<file path="config.mk">
export PLATFORM = ihp-sg13g2
export DESIGN_NAME = mult_div_unit
export DESIGN_NICKNAME = d
export VERILOG_FILES = /design/src/rtl/mult_div_unit.sv
export SDC_FILE = /design/constraint.sdc
export NUM_CORES = 1
export LEC_CHECK = 0
export ABC_CLOCK_PERIOD_IN_PS = 6900
export BUFFER_PORTS_ARGS = -buffer_cell sg13g2_buf_2
export CAP_MARGIN = 30
export CORE_ASPECT_RATIO = 0.5
export CORE_MARGIN = 20
export CORE_UTILIZATION = 55
export CTS_CLUSTER_SIZE = 5
export DETAILED_ROUTE_END_ITERATION = 12
export PLACE_DENSITY = 0.72
export SYNTH_ARGS = -nofsm -noshare
export SYNTH_HDL_FRONTEND = slang
export SYNTH_SLANG_ARGS = --single-unit
</file>
<file path="constraint.sdc">
create_clock -name clock -period 6.9 [get_ports clock]
set_input_delay 0.69 -clock clock [delete_from_list [all_inputs] [get_ports clock]]
set_output_delay 0.69 -clock clock [all_outputs]
set_load 0.02 [all_outputs]
</file>
<file path="src/rtl/mult_div_unit.sv">
// rtl/mult_div_unit.sv - multi-cycle mult/multu/div/divu unit with HI/LO registers
// Radix-2 shift-add multiply and restoring divide, one bit per cycle, plus mthi/mtlo.
module mult_div_unit #(
  parameter int WIDTH = 32
) (
  input  logic             clock,
  input  logic             reset,
  input  logic             start,
  input  logic [1:0]       op,
  input  logic [WIDTH-1:0] inA,
  input  logic [WIDTH-1:0] inB,
  input  logic             flush,
  input  logic             hi_we,
  input  logic             lo_we,
  input  logic [WIDTH-1:0] wdata,
  output logic             busy,
  output logic             done,
  output logic             div_by_zero,
  output logic [WIDTH-1:0] hi,
  output logic [WIDTH-1:0] lo
);

  localparam int CW = $clog2(WIDTH) + 1;
  localparam logic [1:0] S_IDLE = 2'd0;
  localparam logic [1:0] S_RUN  = 2'd1;
  localparam logic [1:0] S_DONE = 2'd2;
  localparam logic [CW-1:0] LAST = CW'(WIDTH);
  localparam logic [CW-1:0] ONE  = CW'(1);

  logic [1:0]         state;
  logic [CW-1:0]      count;
  logic [2*WIDTH-1:0] acc;
  logic [WIDTH-1:0]   b_mag;
  logic [WIDTH-1:0]   a_orig;
  logic               is_div;
  logic               neg_res;
  logic               neg_rem;
  logic               b_zero;

  logic               a_neg, b_neg;
  logic [WIDTH-1:0]   a_abs, b_abs;
  logic [WIDTH:0]     mul_sum;
  logic [WIDTH:0]     trial, diff;
  logic [2*WIDTH-1:0] mul_next, div_next, prod;
  logic [WIDTH-1:0]   quo, rmd;

  assign busy = (state == S_RUN);
  assign done = (state == S_DONE);

  always_comb begin
    a_neg = ~op[0] & inA[WIDTH-1];
    b_neg = ~op[0] & inB[WIDTH-1];
    a_abs = a_neg ? -inA : inA;
    b_abs = b_neg ? -inB : inB;

    // acc low half holds the operand being consumed (multiplier / dividend bits)
    mul_sum  = {1'b0, acc[2*WIDTH-1:WIDTH]} + (acc[0] ? {1'b0, b_mag} : '0);
    mul_next = {mul_sum, acc[WIDTH-1:1]};

    // acc high half is the partial remainder; a borrow in diff[WIDTH] means restore
    trial    = {acc[2*WIDTH-1:WIDTH], acc[WIDTH-1]};
    diff     = trial - {1'b0, b_mag};
    div_next = diff[WIDTH] ? {trial[WIDTH-1:0], acc[WIDTH-2:0], 1'b0}
                           : {diff[WIDTH-1:0], acc[WIDTH-2:0], 1'b1};

    prod = neg_res ? -acc : acc;
    quo  = neg_res ? -acc[WIDTH-1:0] : acc[WIDTH-1:0];
    rmd  = neg_rem ? -acc[2*WIDTH-1:WIDTH] : acc[2*WIDTH-1:WIDTH];
  end

  always_ff @(posedge clock or negedge reset) begin
    if (!reset) begin
      state       <= S_IDLE;
      count       <= '0;
      acc         <= '0;
      b_mag       <= '0;
      a_orig      <= '0;
      is_div      <= 1'b0;
      neg_res     <= 1'b0;
      neg_rem     <= 1'b0;
      b_zero      <= 1'b0;
      div_by_zero <= 1'b0;
      hi          <= '0;
      lo          <= '0;
    end else begin
      case (state)
        S_IDLE, S_DONE: begin
          if (start) begin
            state   <= S_RUN;
            count   <= '0;
            acc     <= {{WIDTH{1'b0}}, a_abs};
            b_mag   <= b_abs;
            a_orig  <= inA;
            is_div  <= op[1];
            neg_res <= a_neg ^ b_neg;
            neg_rem <= a_neg;
            b_zero  <= (inB == '0);
          end else begin
            state <= S_IDLE;
            if (hi_we) hi <= wdata;
            if (lo_we) lo <= wdata;
          end
        end
        S_RUN: begin
          if (flush) begin
            state <= S_IDLE;
          end else if (count == LAST) begin
            // final cycle: sign fix-up and result write
            state       <= S_DONE;
            div_by_zero <= is_div & b_zero;
            if (!is_div) begin
              hi <= prod[2*WIDTH-1:WIDTH];
              lo <= prod[WIDTH-1:0];
            end else if (b_zero) begin
              hi <= a_orig;
              lo <= '1;
            end else begin
              hi <= rmd;
              lo <= quo;
            end
          end else begin
            count <= count + ONE;
            acc   <= is_div ? div_next : mul_next;
          end
        end
        default: state <= S_IDLE;
      endcase
    end
  end

endmodule

</file>
==> flow_summary.json, run 1 <==
{
  "path_class": "reg2reg",
  "setup-violations-final": 0,
  "fp-row-count": 43,
  "track_usage_pct": 11.9,
  "drv_fanout": 0,
  "syn_inst": 2420,
  "layout.nets": 2680,
  "slew_violations": 0,
  "synth_compound_area_share_pct": 20.3,
  "tightest_slew_ns": 0.562,
  "die_w_um": 378,
  "cts_resized": 0,
  "crit_family": "simple AND/OR/NAND/NOR gates",
  "crit_slowest_cell": "nand4_1",
  "multi_input_area_um2": 18200,
  "total_power_mw": 6.34,
  "post_dp_cell_area_um2": 32200,
  "use_metal3_pct": 21.4,
  "synth.avg_cell_area_um2": 13.0,
  "num_antenna_cells": 0,
  "synth.area.mux_share_pct": 1.97,
  "cts_max_level": 3,
  "regArea_um2": 10000,
  "gp_congestion": 0.505,
  "max-cap-violations": 0,
  "hp-class": "reg2reg",
  "synth_top_flop_cell": "dfrbpq_1",
  "rsz0062_at_grt": "false",
  "syn_area_um2": 31400,
  "worstPathArrival_ns": 3.82,
  "crit_chain": "or4_1 > nor4_2 > nand4_1 > nor4_2 > nand4_1 > nor4_2 > nand2b_2 > nor3_2 > nand4_1 > buf_1 > buf_1 > buf_1 > o21ai_1 > xnor2_1 > o21ai_1 > nand3_1",
  "yosys.area_share.simple_pct": 23.5,
  "clk_latency_ns": 0.28,
  "drt_iter0_drc": 1121,
  "fin_crit_sh_pct": 53.3,
  "p_leak_nw": 1460,
  "finalHoldViolCount": 0,
  "synth.ff_latch_count": 205,
  "ant_nets": 0,
  "grt_antenna_before_repair": 0,
  "reg2regPathDepth": 16,
  "cts_hold_buf": 0,
  "cts_root_buffer": "buf_16",
  "clkTransAtPathRegs_ns": 0.02,
  "grt_max_degree": 9,
  "clockBufferDepth": 3,
  "io_pins": 171,
  "synth_comb_area_leader": "simple AND/OR/NAND/NOR gates",
  "grt_pass1_vias": 16700,
  "final_area_um2": 34700,
  "clock-sinks": 205,
  "wl_per_cell_um": 28.9,
  "via_per_inst": 6.48,
  "die_area_um2": 78900,
  "die_y_um": 209,
  "hold_end": "a_orig[19]$_DFFE_PN0P_",
  "numCtsBuffers": 50,
  "min_path_cells": 2,
  "synth-xor-area-share_pct": 12.1,
  "areaGrowthSynthToFinish_pct": 10.8,
  "start_kind": "flip-flop",
  "grt_overflow_total": 0,
  "nFillCells": 2942,
  "slowest_delay_ns": 0.46,
  "clock.fmax_ghz": 0.272,
  "hpwlAfterDp_um": 59400,
  "ys_types": 33,
  "drive_above_1_share_pct": 9.65,
  "synth_seq_area_share_pct": 32.0,
  "metal4_usage_pct": 0.0903,
  "cts_setup_buffers": 0,
  "nWellTaps": 0,
  "max-vdd-ir-drop_uv": 5040,
  "drt_wl_total_um": 74500,
  "powerDensity_nw_per_um2": 183,
  "maxSlewHeadroom_pct": 77.6,
  "tns_ns": 0,
  "r2r_start": "acc[1]$_DFFE_PN0P_",
  "vias": 16700,
  "io_buffers": 170,
  "critPathCaptureType": "flip-flop",
  "worstReg2RegEnd": "hi[3]$_DFFE_PN0P_",
  "run_status": "finished clean",
  "min_from": "a_orig[19]$_DFFE_PN0P_",
  "crit_path_max_fanout": 8,
  "tritoncts": "built",
  "crit_buf_inv": 3,
  "grt_pass1_wl_um": 114000,
  "finalCoreUtilization_pct": 63.3,
  "drc": 0,
  "final_cell_mix": "o21ai_1, nand2_1, buf_1",
  "final_common_cell": "o21ai_1",
  "finClkSkew_ns": 0.00949,
  "firstDrtPassIters": 4,
  "r2r_setup_slack_ns": 3.22,
  "synth_warnings": 1,
  "crit_required_ns": 7.04,
  "grt-busiest-layer": "Metal2",
  "synth_nets": 2524,
  "post-route-min-period_ns": 3.68,
  "core_area_um2": 54800,
  "start_util_pct": 57.2,
  "grtUsagemetal2_pct": 26.7
}
==> per-stage QoR <==
step | std cells | hold WS (ns) | worst slack (ns)
floorplan | 2420 | 0.260 | 3.86
global placement | 2524 | 0.275 | 3.30
detailed placement | 2524 | 0.277 | 3.28
CTS | 2581 | 0.289 | 3.23
global route | 2581 | 0.303 | 2.85
finish | 2581 | 0.290 | 3.22
==> how the worst max path moves through the flow <==
stage	start	endpoint	slack (ns)	cells past startpoint
after global placement	acc[1]$_DFFE_PN0P_	hi[3]$_DFFE_PN0P_	3.30	16
after floorplan	inB[1]	b_mag[30]$_DFFE_PN0P_	3.86	19
after global routing	acc[1]$_DFFE_PN0P_	hi[3]$_DFFE_PN0P_	2.85	16
after detailed placement	acc[1]$_DFFE_PN0P_	hi[3]$_DFFE_PN0P_	3.28	16
after CTS	acc[1]$_DFFE_PN0P_	hi[3]$_DFFE_PN0P_	3.23	16
final	acc[1]$_DFFE_PN0P_	hi[3]$_DFFE_PN0P_	3.22	16
==> cell families after synthesis <==
kind of cell,count (synthesis)
XOR/XNOR,261
buffers and inverters,427
flip-flops,205
AND/OR/NAND/NOR,857
AO/OA/AOI/OAI,636
multiplexers,34
==> registers in the layout, indices dropped and copies added, names as in the netlist, 2 cells and up <==
| name | cells |
|---|---|
| acc | 64 |
| a_orig | 32 |
| b_mag | 32 |
| hi | 32 |
| lo | 32 |
| count | 6 |
| state | 2 |
==> cell usage after synthesis, types with 25 or more instances <==
| master | count | area share (%) |
|---|---|---|
| nor3_1 | 45 | 1.3 |
| nand2b_1 | 76 | 2.2 |
| nor2_1 | 157 | 3.6 |
| inv_1 | 110 | 1.9 |
| a21o_1 | 57 | 2.3 |
| a221oi_1 | 58 | 2.7 |
| nand2_1 | 301 | 7.0 |
| o21ai_1 | 353 | 10 |
| a22oi_1 | 44 | 1.5 |
| nand3_1 | 103 | 3.0 |
| nand4_1 | 25 | 0.87 |
| mux2_1 | 34 | 2.0 |
| buf_2 | 37 | 1.1 |
| or2_1 | 31 | 0.90 |
| dfrbpq_1 | 205 | 32 |
| xnor2_1 | 185 | 8.6 |
| buf_1 | 258 | 6.0 |
| xor2_1 | 76 | 3.5 |
| a21oi_1 | 124 | 3.6 |
==> layout make-up <==
cell class / instances / area share (%)
inverters: 110 / 1.72
clock buffers: 57 / 7.44
flip-flops and latches: 205 / 28.9
multi-input cells: 1788 / 52.3
repair buffers: 421 / 9.68
==> layer usage <==
layer	routed length (um)	share of wire (%)
Metal3	36300	49
Metal2	35600	48
Metal4	2520	3.4
Metal5	59	0.079
==> power by group <==
part           switching (mW)  internal, mW
Clock                   0.486          1.20
Sequential              0.256          2.06
Combinational            1.42         0.923
==> worst register-to-register path: cells and delay by family, from the launching register on <==
kind            cells  stage delay, ns
flops               1            0.26
simple gates       10            2.29
buf+inv             3            0.60
compound gates      2            0.30
xor+xnor            1            0.11
Power figures use the tool's default switching activity.
==> run 2: changes to the inputs <==
--- a/config.mk
+++ b/config.mk
@@ -5,7 +5,7 @@
 export SDC_FILE = /design/constraint.sdc
 export NUM_CORES = 1
 export LEC_CHECK = 0
-export ABC_CLOCK_PERIOD_IN_PS = 6900
+export ABC_CLOCK_PERIOD_IN_PS = 3200
 export BUFFER_PORTS_ARGS = -buffer_cell sg13g2_buf_2
 export CAP_MARGIN = 30
 export CORE_ASPECT_RATIO = 0.5
@@ -13,7 +13,7 @@
 export CORE_UTILIZATION = 55
 export CTS_CLUSTER_SIZE = 5
 export DETAILED_ROUTE_END_ITERATION = 12
-export PLACE_DENSITY = 0.72
+export PLACE_DENSITY = 0.75
 export SYNTH_ARGS = -nofsm -noshare
 export SYNTH_HDL_FRONTEND = slang
 export SYNTH_SLANG_ARGS = --single-unit
==> constraint.sdc (replaced) <==
create_clock -name clock -period 3.2 [get_ports clock]
set_input_delay 0.32 -clock clock [delete_from_list [all_inputs] [get_ports clock]]
set_output_delay 0.32 -clock clock [all_outputs]
set_load 0.02 [all_outputs]
==> run 2 against run 1 <==
Global-route usage about the same. Critical path type unchanged. Clock power up 110%. First-iteration DRC count down 17%. Total power is 120% higher. Non-clock buffer count is 42 higher. Combinational power is 120% higher. Final cell count is 1.6% higher. Highest routed layer unchanged.
==> flow_summary.json, run 2 (synthesis gave the netlist of run 1 again) <==
{
  "run_status": "finished clean",
  "io_pins": 171,
  "post_dp_cell_area_um2": 32500,
  "regArea_um2": 10000,
  "hp-class": "in2reg",
  "path_common_cell": "nand2b_1",
  "clockBufferDepth": 3,
  "nFillCells": 2835,
  "crit_slowest_cell": "nand3b_1",
  "nWellTaps": 0,
  "drv_fanout": 0,
  "start_kind": "flip-flop",
  "drc": 0,
  "fp-row-count": 43,
  "num_antenna_cells": 0,
  "clockPowerShare_pct": 26.1,
  "via_per_inst": 6.52,
  "crit_required_ns": 3.33,
  "grt_pass1_vias": 16900,
  "drt_wl_total_um": 74400,
  "crit_family": "simple AND/OR/NAND/NOR gates",
  "track_usage_pct": 11.9,
  "fin_crit_sh_pct": 95.4,
  "powerDensity_nw_per_um2": 393,
  "largest_register_ff_count": 64,
  "start_util_pct": 57.2,
  "r2r_start": "acc[32]$_DFFE_PN0P_",
  "wl_metal2_um": 36000,
  "drive_above_1_share_pct": 10.5,
  "crit_chain": "buf_1 > or3_1 > or2_1 > or2_1 > or3_1 > nand3b_1 > nand2b_1 > nand2b_1 > nand2b_1 > nand2b_1 > nand3b_1 > o21ai_1 > xnor2_1 > nor2_1 > a21oi_1 > a21o_1 > a221oi_1",
  "metal3WireLength_um": 35500,
  "gp_congestion": 0.505,
  "final_cell_mix": "o21ai_1, nand2_1, buf_1",
  "grt_pass1_wl_um": 114000,
  "slowest_delay_ns": 0.28,
  "areaGrowthSynthToFinish_pct": 12.0,
  "worstReg2RegEnd": "hi[29]$_DFFE_PN0P_",
  "post-route-min-period_ns": 3.05,
  "wl_metal4_um": 2850,
  "vias": 17100,
  "multi_input_area_um2": 18200,
  "crit_path_max_fanout": 7,
  "crit_buf_inv": 1,
  "p_sw_mw": 4.67,
  "cts_root_buffer": "buf_16",
  "grt_antenna_before_repair": 0,
  "clock-sinks": 205,
  "min_from": "op[1]",
  "finClkSkew_ns": 0.0123,
  "core_area_um2": 54800,
  "final_common_cell": "o21ai_1",
  "grt_overflow_total": 0,
  "maxSlewHeadroom_pct": 80.7,
  "drt_iter0_drc": 928,
  "setup-violations-final": 0,
  "tightest_slew_ns": 0.484,
  "final_area_um2": 35100,
  "r2r_setup_slack_ns": 0.15,
  "numCtsBuffers": 50,
  "grt_max_degree": 9,
  "layout.nets": 2722,
  "worstPathArrival_ns": 3.18,
  "tritoncts": "built",
  "reg2regPathDepth": 17,
  "die_w_um": 378,
  "tns_ns": 0,
  "wl_per_cell_um": 28.4,
  "hold_end": "is_div$_DFFE_PN0P_",
  "hold_ws_ns": 0.242,
  "ant_nets": 0,
  "firstDrtPassIters": 5,
  "clkTransAtPathRegs_ns": 0.02,
  "internal_power_mw": 9.14,
  "clk_latency_ns": 0.28,
  "critPathCaptureType": "flip-flop",
  "cts_hold_buf": 0,
  "slew_violations": 0,
  "cts_max_level": 3,
  "p_leak_nw": 1460,
  "hpwlAfterDp_um": 59600,
  "die_y_um": 209,
  "min_path_cells": 2,
  "finalHoldViolCount": 0,
  "path_class": "reg2reg",
  "clock.fmax_ghz": 0.328,
  "io_buffers": 170,
  "top_register": "acc",
  "combPwrFrac_pct": 37.7,
  "seqPwrFrac_pct": 36.3,
  "max-cap-violations": 0,
  "die_area_um2": 78900,
  "max-vdd-ir-drop_uv": 7910,
  "p_sw_share_pct": 33.8
}
## run 2: how the worst max path moves through the flow
| stage | startpoint | endpoint | slack [ns] | cells after the start |
|---|---|---|---|---|
| final | acc[32]$_DFFE_PN0P_ | hi[29]$_DFFE_PN0P_ | 0.15 | 17 |
| after global routing | b_mag[2]$_DFFE_PN0P_ | acc[62]$_DFFE_PN0P_ | -0.02 | 18 |
| after CTS | acc[1]$_DFFE_PN0P_ | hi[8]$_DFFE_PN0P_ | 0.07 | 17 |
| after detailed placement | acc[0]$_DFFE_PN0P_ | hi[11]$_DFFE_PN0P_ | 0.007 | 16 |
| after global placement | acc[0]$_DFFE_PN0P_ | hi[11]$_DFFE_PN0P_ | 0.06 | 16 |
| after floorplan | acc[32]$_DFFE_PN0P_ | hi[31]$_DFFE_PN0P_ | 0.45 | 25 |
## run 2: through the flow
stage	power, mW	util (%)	setup WS, ns	cells
3_3_place_gp	9.98	59.2	0.0605	2554
6_report	13.8	64.1	0.148	2623
3_5_place_dp	10.1	59.2	0.00655	2554
5_1_grt	14.5	64.1	-0.0165	2623
2_1_floorplan	8.85	-	0.451	2420
4_1_cts	13.7	63.9	0.0720	2613
## run 2: timing repair
| item | 4_1_cts | 5_1_grt |
|---|---|---|
| gates resized for setup | 1 | 5 |
| endpoints found under the setup margin | 11 | 34 |
| pin swaps | 1 | 9 |
| setup buffers | 2 | 10 |
## run 2: metal layers
layer | part of all wire (%) | GRT usage [%] | vias up
Metal3 | 48 | 21.1 | 543
Metal4 | 3.8 | 0.143 | 11
Metal5 | 0.14 | 0 | -
Metal2 | 48 | 26.9 | 7895
Metal1 | - | - | 8645
## run 2: layout make-up
cell class,count,share of cell area [%]
clock buffer,57,7.36
sequential,205,28.6
timing repair buffer,463,10.7
inverter,110,1.70
multi-input combinational,1788,51.7
## run 2: power groups by stage
stage	clock [mW]	combinational, mW	sequential, mW
after detailed placement	0	5.07	5.01
after global placement	0	4.98	5.00
final	3.60	5.20	5.01
after CTS	3.60	5.10	5.00
after floorplan	0	4.13	4.73
after global routing	3.71	5.69	5.08
==> run 3: changes to the inputs <==
--- a/config.mk
+++ b/config.mk
@@ -8,12 +8,15 @@
 export ABC_CLOCK_PERIOD_IN_PS = 3200
 export BUFFER_PORTS_ARGS = -buffer_cell sg13g2_buf_2
 export CAP_MARGIN = 30
+export CELL_PAD_IN_SITES_DETAIL_PLACEMENT = 0
+export CELL_PAD_IN_SITES_GLOBAL_PLACEMENT = 1
 export CORE_ASPECT_RATIO = 0.5
 export CORE_MARGIN = 20
-export CORE_UTILIZATION = 55
+export CORE_UTILIZATION = 43
 export CTS_CLUSTER_SIZE = 5
 export DETAILED_ROUTE_END_ITERATION = 12
-export PLACE_DENSITY = 0.75
+export GPL_TIMING_DRIVEN = 0
+export PLACE_DENSITY = 0.76
 export SYNTH_ARGS = -nofsm -noshare
 export SYNTH_HDL_FRONTEND = slang
 export SYNTH_SLANG_ARGS = --single-unit
==> run 3 against run 2 <==
Core utilization shrank 9.2 points. Largest cell class unchanged. Fmax shrank 12%. Clock power grew 2%. Total power grew 12%. Sequential share of layout area shrank 2.7 points. The run now ends with negative setup slack unresolved. Largest power group unchanged. Clock skew is essentially flat. Critical path depth grew 25.
==> flow_summary.json, run 3 (synthesis gave the netlist of run 1 again) <==
{
  "hpwlAfterDp_um": 82200,
  "grt_antenna_before_repair": 0,
  "rsz0062_at_grt": "true",
  "ant_nets": 0,
  "cp-startpoint": "b_mag[1]$_DFFE_PN0P_",
  "cts_hold_buf": 0,
  "gp_congestion": 0.488,
  "areaGrowthSynthToFinish_pct": 23.6,
  "crit_required_ns": 3.35,
  "wl_metal2_um": 45900,
  "grt_overflow_total": 0,
  "crit_path_max_fanout": 5,
  "setup-violations-final": 4,
  "largest_register_ff_count": 64,
  "tns_ns": -0.330,
  "grt_pass1_vias": 18400,
  "die_y_um": 231,
  "reg2regPathDepth": 42,
  "fin_crit_sh_pct": 109,
  "nWellTaps": 0,
  "via_per_inst": 6.52,
  "slew_violations": 0,
  "drt_wl_total_um": 103000,
  "worstReg2RegEnd": "acc[34]$_DFFE_PN0P_",
  "path_class": "reg2reg",
  "drc": 0,
  "max-cap-violations": 0,
  "post-route-min-period_ns": 3.48,
  "layout.nets": 3070,
  "crit_slowest_cell": "dfrbpq_1",
  "tightest_slew_ns": 0.430,
  "violations": "negative setup slack",
  "clockBufferDepth": 3,
  "finClkSkew_ns": 0.0126,
  "tritoncts": "built",
  "final_common_cell": "buf_1",
  "cp-endpoint": "acc[34]$_DFFE_PN0P_",
  "drv_fanout": 0,
  "slowest_delay_ns": 0.19,
  "io_pins": 171,
  "maxSlewHeadroom_pct": 82.8,
  "clock.fmax_ghz": 0.288,
  "run_status": "finished, violations left",
  "clock-sinks": 205,
  "critPathCaptureType": "flip-flop",
  "r2r_start": "b_mag[1]$_DFFE_PN0P_",
  "path_common_cell": "buf_1",
  "max-vdd-ir-drop_uv": 8450,
  "die_area_um2": 97500,
  "hp-class": "in2reg",
  "final_cell_mix": "buf_1, o21ai_1, nand2_1",
  "die_w_um": 422,
  "metal3WireLength_um": 49300,
  "powerDensity_nw_per_um2": 400,
  "p_leak_nw": 2220,
  "start_util_pct": 44.4,
  "multi_input_area_um2": 18300,
  "cp_num_cells": 42,
  "nFillCells": 4138,
  "vias": 19400,
  "cts_root_buffer": "buf_16",
  "clk_latency_ns": 0.29,
  "total_power_mw": 15.5,
  "wl_per_cell_um": 34.7,
  "crit_family": "buffers and inverters",
  "grt_pass1_wl_um": 145000,
  "core_area_um2": 70700,
  "track_usage_pct": 13.1,
  "drt_iter0_drc": 1339,
  "wl_metal4_um": 7120,
  "worstPathArrival_ns": 3.63,
  "drive_above_1_share_pct": 13.1,
  "top_register": "acc",
  "regArea_um2": 10100,
  "crit_buf_inv": 36,
  "num_antenna_cells": 0,
  "finalHoldViolCount": 0,
  "layout_setup_ws_ns": -0.277,
  "numCtsBuffers": 50,
  "firstDrtPassIters": 5,
  "io_buffers": 154,
  "fp-row-count": 49,
  "start_kind": "flip-flop",
  "r2r_setup_slack_ns": -0.28,
  "cts_max_level": 3,
  "grt_max_degree": 9,
  "clkTransAtPathRegs_ns": 0.02
}
run 3: cell count changes in the layout (fill, tap and decap cells not counted), sizes merged:
cell	previous run	this run
buf	520	868
run 3: routing by layer:
| layer | global-route usage, % | vias to the layer above | part of all wire [%] |
|---|---|---|---|
| Metal2 | 29.1 | 9070 | 45 |
| Metal5 | 0.149 | - | 0.61 |
| Metal3 | 23.2 | 904 | 48 |
| Metal4 | 0.518 | 31 | 6.9 |
| Metal1 | - | 9371 | - |
run 3: worst min-delay path by stage:
| stage | start | endpoint | slack, ns | cells after the start |
|---|---|---|---|---|
| final | wdata[1] | hi[1]$_DFFE_PN0P_ | 0.25 | 3 |
| after global placement | a_orig[4]$_DFFE_PN0P_ | a_orig[4]$_DFFE_PN0P_ | 0.27 | 2 |
| after detailed placement | a_orig[20]$_DFFE_PN0P_ | a_orig[20]$_DFFE_PN0P_ | 0.28 | 2 |
| after floorplan | a_orig[16]$_DFFE_PN0P_ | a_orig[16]$_DFFE_PN0P_ | 0.26 | 2 |
| after CTS | inA[28] | a_orig[28]$_DFFE_PN0P_ | 0.18 | 2 |
| after global routing | wdata[1] | hi[1]$_DFFE_PN0P_ | 0.20 | 3 |
run 3: worst reg2reg max path: cells and delay by family (launching register included):
family                 cells  stage delay [ns]
XOR/XNOR                   2             0.23
AND/OR/NAND/NOR            2             0.14
buffers and inverters     36             2.62
flip-flops                 1             0.19
AO/OA/AOI/OAI              2             0.18
run 3: timing repair:
action	in CTS	in global routing
setup buffers	64	96
endpoints found under the setup margin	67	67
cloned	0	0
gates resized for setup	50	106
pin swaps	26	115
run 3: cell type report:
type                    instances  area share (%)
plain buffers                 303            6.87
clock buffers                  57            6.67
inverters                     110            1.57
multi-input cells            1788            47.3
flip-flops and latches        205            25.9
repair buffers                508            11.7
run 3: through the flow:
stage | util (%) | instance area, um^2 | hold slack, ns | worst slack [ns] | instances
6_report | 54.9 | 38800 | 0.246 | -0.277 | 2971
5_1_grt | 54.9 | 38800 | 0.199 | -0.442 | 2971
4_1_cts | 53.0 | 37400 | 0.183 | 0.00171 | 2891
3_5_place_dp | 48.4 | 34200 | 0.280 | -0.856 | 2774
2_1_floorplan | - | 31400 | 0.260 | 0.451 | 2420
3_3_place_gp | 46.4 | 32800 | 0.269 | -0.206 | 2574
run 3: power by group:
| part | total, mW | switching [mW] | internal (mW) |
|---|---|---|---|
| logic | 7.19 | 4.18 | 3.01 |
| clock network | 3.68 | 1.09 | 2.58 |
| registers | 4.64 | 0.199 | 4.44 |
